==> config.mk <==
export PLATFORM = asap7
export DESIGN_NAME = uart_time_loader
export DESIGN_NICKNAME = d
export VERILOG_FILES = /design/src/rtl/uart_time_loader.sv
export SDC_FILE = /design/constraint.sdc
export NUM_CORES = 1
export LEC_CHECK = 0
export ABC_CLOCK_PERIOD_IN_PS = 365
export BUFFER_PORTS_ARGS = -buffer_cell BUFx4_ASAP7_75t_R
export CORE_ASPECT_RATIO = 1.75
export CORE_MARGIN = 1
export CORE_UTILIZATION = 55
export CORNER = BC
export CTS_CLUSTER_SIZE = 25
export DETAILED_ROUTE_END_ITERATION = 12
export PLACE_DENSITY = 0.75
export SLEW_MARGIN = 20
export SYNTH_ARGS = -nofsm -noshare
export SYNTH_HDL_FRONTEND = slang
export SYNTH_SLANG_ARGS = --single-unit
==> constraint.sdc <==
# times in ps, capacitances in fF
create_clock -name CLOCK_50 -period 365 [get_ports CLOCK_50]
set_input_delay 36.5 -clock CLOCK_50 [delete_from_list [all_inputs] [get_ports CLOCK_50]]
set_output_delay 36.5 -clock CLOCK_50 [all_outputs]
set_load 2 [all_outputs]
==> src/rtl/uart_time_loader.sv <==
// uart_time_loader: 8N1 UART receiver that parses "HH:MM:SS" + CR/LF lines into a one-cycle time load strobe.
// Optional macro ERR_COUNT_EN adds err_count, a saturating error counter cleared on every load.
module uart_time_loader #(
  parameter int CLK_HZ = 50000000,
  parameter int BAUD = 115200
) (
  input logic CLOCK_50,
  input logic reset_n,
  input logic rx,
  output logic load,
  output logic [4:0] load_hours,
  output logic [5:0] load_minutes,
  output logic [5:0] load_seconds,
  output logic busy,
`ifdef ERR_COUNT_EN
  output logic [7:0] err_count,
`endif
  output logic err
);
  localparam int CPB = CLK_HZ / BAUD;
  localparam int CW = $clog2(CPB);
  localparam logic [CW-1:0] FULL = CW'(CPB - 1);
  localparam logic [CW-1:0] HALF = CW'(CPB / 2 - 1);
  typedef enum logic [2:0] {IDLE, START, DATA, STOP, BREAK} rx_state_t;
  typedef enum logic [3:0] {P_H1, P_H2, P_C1, P_M1, P_M2, P_C2, P_S1, P_S2, P_END} p_state_t;
  logic rx_meta_q, rx_sync_q;
  rx_state_t rx_state_q, rx_state_d;
  logic [CW-1:0] cnt_q, cnt_d;
  logic [2:0] bit_q, bit_d;
  logic [7:0] shift_q, shift_d;
  logic byte_stb, frame_err;
  p_state_t p_state_q, p_state_d;
  logic [23:0] dig_q, dig_d;
  logic load_q, load_d, err_q, err_d;
  logic [4:0] hours_q, hours_d;
  logic [5:0] mins_q, mins_d, secs_q, secs_d;
  logic [6:0] hours, mins, secs;
  logic is_digit, is_colon, is_term, want_digit, frame_ok;
  always_comb begin
    rx_state_d = rx_state_q;
    cnt_d = cnt_q + CW'(1);
    bit_d = bit_q;
    shift_d = shift_q;
    byte_stb = 1'b0;
    frame_err = 1'b0;
    unique case (rx_state_q)
      IDLE: begin
        cnt_d = '0;
        bit_d = '0;
        rx_state_d = rx_sync_q ? IDLE : START;
      end
      START: if (cnt_q == HALF) begin
        cnt_d = '0;
        rx_state_d = rx_sync_q ? IDLE : DATA;
      end
      DATA: if (cnt_q == FULL) begin
        cnt_d = '0;
        shift_d = {rx_sync_q, shift_q[7:1]};
        bit_d = bit_q + 3'd1;
        rx_state_d = (bit_q == 3'd7) ? STOP : DATA;
      end
      STOP: if (cnt_q == FULL) begin
        cnt_d = '0;
        byte_stb = rx_sync_q;
        frame_err = !rx_sync_q;
        rx_state_d = rx_sync_q ? IDLE : BREAK;
      end
      BREAK: begin
        cnt_d = '0;
        rx_state_d = rx_sync_q ? IDLE : BREAK;
      end
      default: rx_state_d = IDLE;
    endcase
  end
  assign is_digit = (shift_q >= 8'h30) && (shift_q <= 8'h39);
  assign is_colon = shift_q == 8'h3A;
  assign is_term = (shift_q == 8'h0D) || (shift_q == 8'h0A);
  assign want_digit = !(p_state_q inside {P_C1, P_C2});
  // Digits shift in as a 6-nibble history; a complete line leaves HH MM SS in order.
  assign hours = 7'(dig_q[23:20]) * 7'd10 + 7'(dig_q[19:16]);
  assign mins = 7'(dig_q[15:12]) * 7'd10 + 7'(dig_q[11:8]);
  assign secs = 7'(dig_q[7:4]) * 7'd10 + 7'(dig_q[3:0]);
  assign frame_ok = is_term && (hours <= 7'd23) && (mins <= 7'd59) && (secs <= 7'd59);
  always_comb begin
    p_state_d = p_state_q;
    dig_d = dig_q;
    load_d = 1'b0;
    err_d = frame_err;
    hours_d = hours_q;
    mins_d = mins_q;
    secs_d = secs_q;
    if (frame_err) p_state_d = P_H1;
    else if (byte_stb) begin
      if (p_state_q == P_END) begin
        p_state_d = P_H1;
        load_d = frame_ok;
        err_d = !frame_ok;
        hours_d = frame_ok ? hours[4:0] : hours_q;
        mins_d = frame_ok ? mins[5:0] : mins_q;
        secs_d = frame_ok ? secs[5:0] : secs_q;
      end else if (p_state_q == P_H1 && is_term) p_state_d = P_H1;
      else if (want_digit ? is_digit : is_colon) begin
        p_state_d = p_state_t'(p_state_q + 4'd1);
        dig_d = want_digit ? {dig_q[19:0], shift_q[3:0]} : dig_q;
      end else begin
        p_state_d = P_H1;
        err_d = 1'b1;
      end
    end
  end
  always_ff @(posedge CLOCK_50 or negedge reset_n)
    if (!reset_n) begin
      rx_meta_q <= 1'b1;
      rx_sync_q <= 1'b1;
      rx_state_q <= IDLE;
      cnt_q <= '0;
      bit_q <= '0;
      shift_q <= '0;
      p_state_q <= P_H1;
      dig_q <= '0;
      load_q <= 1'b0;
      err_q <= 1'b0;
      hours_q <= '0;
      mins_q <= '0;
      secs_q <= '0;
    end else begin
      rx_meta_q <= rx;
      rx_sync_q <= rx_meta_q;
      rx_state_q <= rx_state_d;
      cnt_q <= cnt_d;
      bit_q <= bit_d;
      shift_q <= shift_d;
      p_state_q <= p_state_d;
      dig_q <= dig_d;
      load_q <= load_d;
      err_q <= err_d;
      hours_q <= hours_d;
      mins_q <= mins_d;
      secs_q <= secs_d;
    end
`ifdef ERR_COUNT_EN
  logic [7:0] ecnt_q, ecnt_d;
  assign ecnt_d = load_d ? 8'd0 : (err_d && ecnt_q != 8'hFF) ? ecnt_q + 8'd1 : ecnt_q;
  always_ff @(posedge CLOCK_50 or negedge reset_n)
    if (!reset_n) ecnt_q <= '0;
    else ecnt_q <= ecnt_d;
  assign err_count = ecnt_q;
`endif
  assign load = load_q;
  assign err = err_q;
  assign load_hours = hours_q;
  assign load_minutes = mins_q;
  assign load_seconds = secs_q;
  assign busy = p_state_q != P_H1;
endmodule

# Yosys cells after proc, flatten, opt, wreduce, memory -nomap -nowiden
# Cells that the tools add are included.
# op_classes
add_sub_neg	6
n_mul	3
n_lt_le_gt_ge	5
n_eq_ne	16
n_mux	31
n_bitwise	4
reduce_logical	21
# op_table
cell	count
one-hot mux 9 bit (3 select lines)	1
adder 7 x 4 -> 7 bit	3
2-to-1 mux 4 bit	5
multiplier 4 x 3 -> 6 bit (second input constant)	3
2-to-1 mux 9 bit	2
equality test 8 x 4 -> 1 bit (second input constant)	2
2-to-1 mux 1 bit	15
2-to-1 mux 3 bit	5
one-hot mux 3 bit (5 select lines)	1
<= comparator 7 x 6 -> 1 bit (second input constant)	2
adder 9 x 1 -> 9 bit (second input constant)	1
equality test 9 x 8 -> 1 bit (second input constant)	1
equality test 9 bit (second input constant)	1
equality test 8 x 6 -> 1 bit (second input constant)	1
>= comparator 8 x 6 -> 1 bit (second input constant)	1
<= comparator 8 x 6 -> 1 bit (second input constant)	1
<= comparator 7 x 5 -> 1 bit (second input constant)	1
equality test 3 x 2 -> 1 bit (second input constant)	2
equality test 3 bit (second input constant)	2
inequality test 2 bit (second input constant)	3
one-hot mux 3 bit (2 select lines)	1
AND reduction 6 bit	1
nonzero test 2 bit	3
logical AND 1 bit	5
17 further kinds	23
# totals
reg_bits	72
inputBits	3
out_inout_bits	20
word_cells	99

# Longest topological paths before layout
# Gate-level depths: netlist of the first run.
# depth
ltp_word	10
depth_mapped	13
mapped_depth_nobuf	10

# Worst setup path before layout of the first run
# No wires, ideal clock.
# synth_timing
kind	register to register
from	register dig_q[4]
to	register hours_q[2] (netlist: load_hours[2])
setup_time_ps	14.7
arrival_time_ps	326.1
required_ps	350.3
slack_ps	24.3
stages_incl_launch_ff	14
n_path_buf	3
synth_period_minus_slack_ps	340.7
cell_sequence	DFFASRHQNx1 > BUFx3 > OR2x2 > FAx1 > INVx1 > FAx1 > AND2x2 > OA211x2 > OA21x2 > OR5x1 > BUFx6f > NOR2x2 > BUFx12f > OA21x2
# synth_via
elab_chain_len	5
# synth_lines
item	line	source
from (decl)	33	logic [23:0] dig_q, dig_d;
from (signal assigned)	134	dig_q <= dig_d;
multiplier 4 x 3 -> 6 bit	82	assign secs = 7'(dig_q[7:4]) * 7'd10 + 7'(dig_q[3:0]);
adder 7 x 4 -> 7 bit	82	
net secs[3]	37	logic [6:0] hours, mins, secs;
<= comparator 7 x 6 -> 1 bit	83	assign frame_ok = is_term && (hours <= 7'd23) && (mins <= 7'd59) && (secs <= 7'd59);
logical AND 1 bit	83	
AND reduction 4 bit (no line)	-	
to (signal assigned)	137	hours_q <= hours_d;
to (decl)	35	logic [4:0] hours_q, hours_d;
# The timed path passes the listed nets, and every way through them passes these cells.
# A chain may end at the register's enable or synchronous reset.

# Worst setup path after layout of the first run
# layout_timing
from	register dig_q[1]
to	register hours_q[4] (netlist: load_hours[4])
# layout_via
elab_chain_len	4
# layout_lines
item	line
adder 7 x 4 -> 7 bit	82
net secs[3]	37
<= comparator 7 x 6 -> 1 bit	83
logical AND 1 bit	83
AND reduction 4 bit (no line)	-
# The timed path passes the listed nets, and every way through them passes these cells.

==> metrics.yaml, run 1 <==
status:
  outcome: "complete, no violations"
cells_and_area:
  layout-drive-gt1-share: 0.296
  syn_to_final_growth_pct: 13.2
  diodes: 0
  final_cell_mix: "DFFASRHQNx1 (72), TIEHIx1 (72), INVx1 (63), OA21x2 (57), AOI21x1 (36)"
  fin_nets: 543
clock_tree:
  cts_resized: 0
  clk_pin_slew_ps: 16
  clock_path_buffers: 2
  clockRootBuffer: "BUFx4"
  h-tree-depth: 3
  cts_inserted_buffers: 9
  clkLatencyLatePin_ps: 46
  cts_tree: "built"
  clock-sinks: 72
placed_design:
  port_buffers: 22
  hpwl_um: 801
  place_congestion: 0.565
sta:
  rsz0062_at_grt: "false"
  period_share: 0.937
  hold_slack_ps: 4.80
  fmax_ghz: 2.93
  worst_pin_slew_ps: 157
  drv_slew: 0
  hold_violations: 0
  slew_headroom: 0.510
  fin_setup_tns_ps: 0
  skew_ps: 2.87
  setup_viol: 0
  period_needed_ps: 342
synthesis:
  synth-simple-area-share: 0.184
  synth_cell_type_count: 34
  ys_ff_latch: 72
  synth_cells: 444
  avgSynthCellArea_um2: 0.141
  synth_compound_area_frac: 0.224
  ys_warn_count: 1
  syn_area_um2: 62.8
  synth_fa_ha_area_frac: 0.0278
  synth_comb_area_leader: "compound AO/OA/AOI/OAI gates"
  synth-xor-area-share: 0.0408
  seq_area_frac_synth: 0.434
power_and_ir_drop:
  max-vdd-ir-drop_mv: 2.11
  power_density_nw_per_um2: 5320
  p_leak_nw: 38.0
grt:
  grt_pass1_wl_mm: 1.78
  grt.total_usage: 0.0843
  grt_overflow: 0
  grt_pass1_vias: 3895
  grt_max_degree: 73
critical_path:
  critPathMaxStageDelay_ps: 61
  cp.arrival_ps: 373
  endpoint_kind: "flop"
  worst-path-max-fanout: 17
  critPathKind: "flop to flop"
  crit_path_top_delay_cell: "FAx1"
  required_ps: 397
  rrSetupSlack_ps: 23
  path_cells: "OR2x2 > FAx1 > INVx1 > FAx1 > AND2x2 > OA211x2 > OA21x2 > OR5x1 > BUFx3 > OA21x2 > AOI21x1"
  start_kind: "flop"
die:
  fp.dieH_um: 16.1
  rows: 52
  die_area_um2: 163
  initial_utilization: 0.556
  core_um2: 113
  die_width_um: 10.1
  io_pins: 23
drt:
  vias: 4135
  drtIter0Drc: 71
  vias_per_cell: 6.45
  wl_mm: 1.07
  wl_per_cell_um: 1.66
  ant_nets: 0
  dr.pass1.iters: 4
  drc_errors: 0
run:
  max_cap_violations: 0
hold_path:
  hold_path.class: "input port to flop"
==> flip-flops by register name (all words and copies together) (netlist names) <==
signal and flops:
bit_q 3, shift_q 8, load_hours 5, load_minutes 6
p_state_q 4, rx_sync_q 1, err 1, rx_state_q 3
dig_q 24, load 1, rx_meta_q 1, cnt_q 9
load_seconds 6
==> layout make-up <==
cell class / count / area [um2]
fillers: 579 / 41.9
multi-input cells: 281 / 30.0
flip-flops and latches: 72 / 27.3
repair buffers: 34 / 3.28
tie cells: 72 / 3.15
well taps: 104 / 3.03
inverters: 64 / 2.81
clock buffers: 14 / 1.55
==> per-layer routing <==
metal  vias up  global-route usage  wire [um]
M1        1592                   -          -
M2        2335               0.160        336
M3         187               0.201        632
M4          21              0.0211         77
M5           0              0.0221         19
M6           0                   0          0
M7           -                   0          0
==> kinds of logic after synthesis <==
family	count (synthesis)
AOI/OAI and AO/OA	131
and+or+nand+nor	124
buffers and inverters	90
DFF	72
xor gates and xnor gates	16
adders and majority gates	10
other	1
==> final timing paths <==
path / end / cells past startpoint / from
min: rx_meta_q / 2 / rx
max: load_hours[4] / 11 / dig_q[1]
max in group asynchronous: rx_meta_q / 1 / reset_n
max reg2reg: load_hours[4] / 11 / dig_q[1]
min in group asynchronous: load_seconds[2] / 1 / reset_n
min reg2reg: rx_sync_q / 1 / rx_meta_q
==> critical path, delay by kind of cell (launching register included) <==
kind	cells	cell delay (ps)
compound gates	4	71
fa+ha+maj	2	76
buf+inv	2	39
flops	1	54
simple gates	3	84
==> Yosys cell counts <==
library cell / instances / area [um2]
TIEHIx1: 1 / 0.0437
OR3x1: 29 / 2.54
BUFx12f: 1 / 0.262
BUFx4f: 2 / 0.233
OA211x2: 8 / 0.933
OR2x2: 7 / 0.612
NOR2x2: 1 / 0.146
BUFx3: 11 / 0.962
AO32x1: 2 / 0.233
AO21x1: 16 / 1.40
AND5x1: 1 / 0.117
OR4x1: 11 / 1.12
AND2x2: 16 / 1.40
INVx1: 63 / 2.76
OR5x1: 5 / 0.583
FAx1: 6 / 1.22
NOR2x1: 9 / 0.787
OAI21x1: 10 / 1.17
INVx2: 1 / 0.0583
XOR2x2: 7 / 1.12
AND4x1: 8 / 0.816
BUFx6f: 5 / 0.729
BUFx2: 7 / 0.510
AOI211x1: 1 / 0.175
AND3x1: 16 / 1.40
OA21x2: 57 / 5.82
NAND2x1: 17 / 1.49
AND3x2: 1 / 0.102
AOI21x1: 36 / 4.20
XNOR2x2: 9 / 1.44
AOI22x1: 1 / 0.146
NOR3x1: 3 / 0.481
DFFASRHQNx1: 72 / 27.3
MAJx2: 4 / 0.525
==> metrics by stage <==
step	util	area [um2]	power [mW]	worst slack (ps)	cells
after global routing	0.629	71.1	0.390	13.8	641
after CTS	0.629	71.1	0.381	23.1	641
after detailed placement	0.615	69.5	0.187	27.3	626
final	0.629	71.1	0.378	23.2	641
after global placement	0.615	69.5	0.187	33.4	626
after floorplan	-	65.9	0.181	24.3	515
==> report_power, final <==
| group | internal [mW] | switching [mW] | total (mW) |
|---|---|---|---|
| clock | 0.0998 | 0.0956 | 0.195 |
| sequential | 0.166 | 0.000588 | 0.166 |
| combinational | 0.00157 | 0.0149 | 0.0165 |
| total | 0.267 | 0.111 | 0.378 |
==> what timing repair did <==
item,CTS,global route
setup buffers,0,0
endpoints found under the hold margin,1,0
hold buffers,1,0
endpoints found under the setup margin,0,0
(Power assumes the default switching activity.)
==> run 2: changes to the inputs <==
- ABC_CLOCK_PERIOD_IN_PS: 365 -> 385
- clock period: 365 -> 385 ps (I/O delays scaled with it)
==> run 2 against run 1 <==
  * Routed wire length grew 0.56%
  * Cell area grew 0.64%
  * Core utilization rose by 0.40 points
  * Via count shrank 0.34%
  * Non-clock buffer count decreased by 2
  * Total power up 9.2%
  * Maximum frequency up 0.52%
  * Critical path depth stayed put
  * Critical path type unchanged
==> metrics.yaml, run 2 (synthesis results as in run 1) <==
grt:
  grt_max_degree: 73
  grt_pass1_wl_mm: 1.79
  grt_overflow: 0
  grt_pass1_vias: 3953
  grt.total_usage: 0.0854
cells_and_area:
  fin_nets: 541
  largest-register: "dig_q"
  final_util: 0.633
  syn_to_final_growth_pct: 13.9
  diodes: 0
  final_cell_mix: "DFFASRHQNx1 (72), TIEHIx1 (72), INVx1 (63), OA21x2 (57), AOI21x1 (36)"
  n_fill_cell: 626
  top_regs: "dig_q: 24 flops, cnt_q: 9 flops, shift_q: 8 flops"
  largest_reg_flops: 24
  layout-drive-gt1-share: 0.296
critical_path:
  critPathMaxStageDelay_ps: 61
  worst-path-max-fanout: 17
  critPathKind: "flop to flop"
  endpoint_kind: "flop"
  crit_path_top_delay_cell: "FAx1"
  cp.arrival_ps: 373
  path_cells: "OR2x2 > FAx1 > INVx1 > FAx1 > AND2x2 > OA211x2 > OA21x2 > OR5x1 > BUFx3 > OA21x2 > AOI21x1"
  path_delay_family: "simple AND/OR/NAND/NOR gates"
  start_kind: "flop"
  cp_num_buf_inv: 2
  required_ps: 418
drt:
  drc_errors: 0
  wl_per_cell_um: 1.67
  vias_per_cell: 6.43
  vias: 4121
  drtIter0Drc: 36
  wl_mm: 1.07
  ant_nets: 0
  dr.pass1.iters: 2
placed_design:
  port_buffers: 22
  place_congestion: 0.573
  hpwl_um: 825
sta:
  slew_headroom: 0.474
  setup_viol: 0
  rsz0062_at_grt: "false"
  fin_setup_tns_ps: 0
  period_needed_ps: 340
  skew_ps: 3.00
  worst_pin_slew_ps: 168
  fmax_ghz: 2.94
  hold_violations: 0
  drv_slew: 0
  period_share: 0.883
die:
  die_width_um: 10.1
  io_pins: 23
  rows: 52
  initial_utilization: 0.556
  fp.dieH_um: 16.1
  die_area_um2: 163
  core_um2: 113
clock_tree:
  h-tree-depth: 3
  clkLatencyLatePin_ps: 47
  clockRootBuffer: "BUFx4"
  clk_pin_slew_ps: 17
  clock_path_buffers: 2
  postCtsSetupRepairBufs: 0
  cts_tree: "built"
  cts_inserted_buffers: 9
  clock-sinks: 72
run:
  max_cap_violations: 0
hold_path:
  hold_path.class: "input port to async pin"
power_and_ir_drop:
  p_leak_nw: 38.3
  power_density_nw_per_um2: 5780
  max-vdd-ir-drop_mv: 2.34
status:
  outcome: "complete, no violations"
-- run 2: cell types whose count changed in the layout (fill, tap and decap cells not counted) --
cell / change
BUFx3: -2
BUFx12: +3
BUFx2: -1
-- run 2: per-layer routing --
metal	wire, um	part of all wire	vias up	track usage
M1	-	-	1591	-
M2	330	0.31	2330	0.156
M3	642	0.60	182	0.205
M4	74	0.069	18	0.0234
M5	25	0.023	0	0.0246
M6	0	0	0	0
M7	0	0	-	0
-- run 2: worst paths after layout --
| check | from | slack, ps | end | cells past startpoint |
|---|---|---|---|---|
| setup / recovery | dig_q[9] | 45 | load_hours[4] | 11 |
| hold / removal | reset_n | 5 | load_seconds[3] | 1 |
| setup reg to reg | dig_q[9] | 45 | load_hours[4] | 11 |
| hold reg to reg | rx_meta_q | 32 | rx_sync_q | 1 |
| max in group asynchronous | reset_n | 305 | rx_meta_q | 1 |
| min in group CLOCK_50 | rx | 6 | rx_meta_q | 2 |
-- run 2: layout make-up --
cell class                      count  area (um2)  area share
Timing Repair Buffer               32        3.11      0.0434
Inverter                           64        2.81      0.0393
Sequential cell                    72        27.3       0.381
Tap cell                          104        3.03      0.0424
Tie cell                           72        3.15      0.0440
Multi-Input combinational cell    281        30.0       0.419
Clock buffer                       16        2.17      0.0304
-- run 2: what timing repair did --
| action | in CTS | in global routing |
|---|---|---|
| resized for setup | 0 | 0 |
| endpoints found under the hold margin | 1 | 0 |
| hold buffers | 1 | 0 |
-- run 2: power by group --
| part | switching [mW] | internal, mW |
|---|---|---|
| Sequential | 0.000531 | 0.157 |
| Clock | 0.0965 | 0.143 |
| Combinational | 0.0142 | 0.00149 |
-- run 2: stage by stage --
stage	instances	setup WS [ps]	total power, mW	cell area, um2	hold WS (ps)
finish	641	44.9	0.413	71.5	5.08
global placement	624	51.8	0.177	69.3	31.1
floorplan	515	44.3	0.171	65.9	12.7
detailed placement	624	47.4	0.177	69.3	32.0
CTS	641	45.4	0.415	71.5	5.64
global route	641	31.9	0.424	71.5	3.58
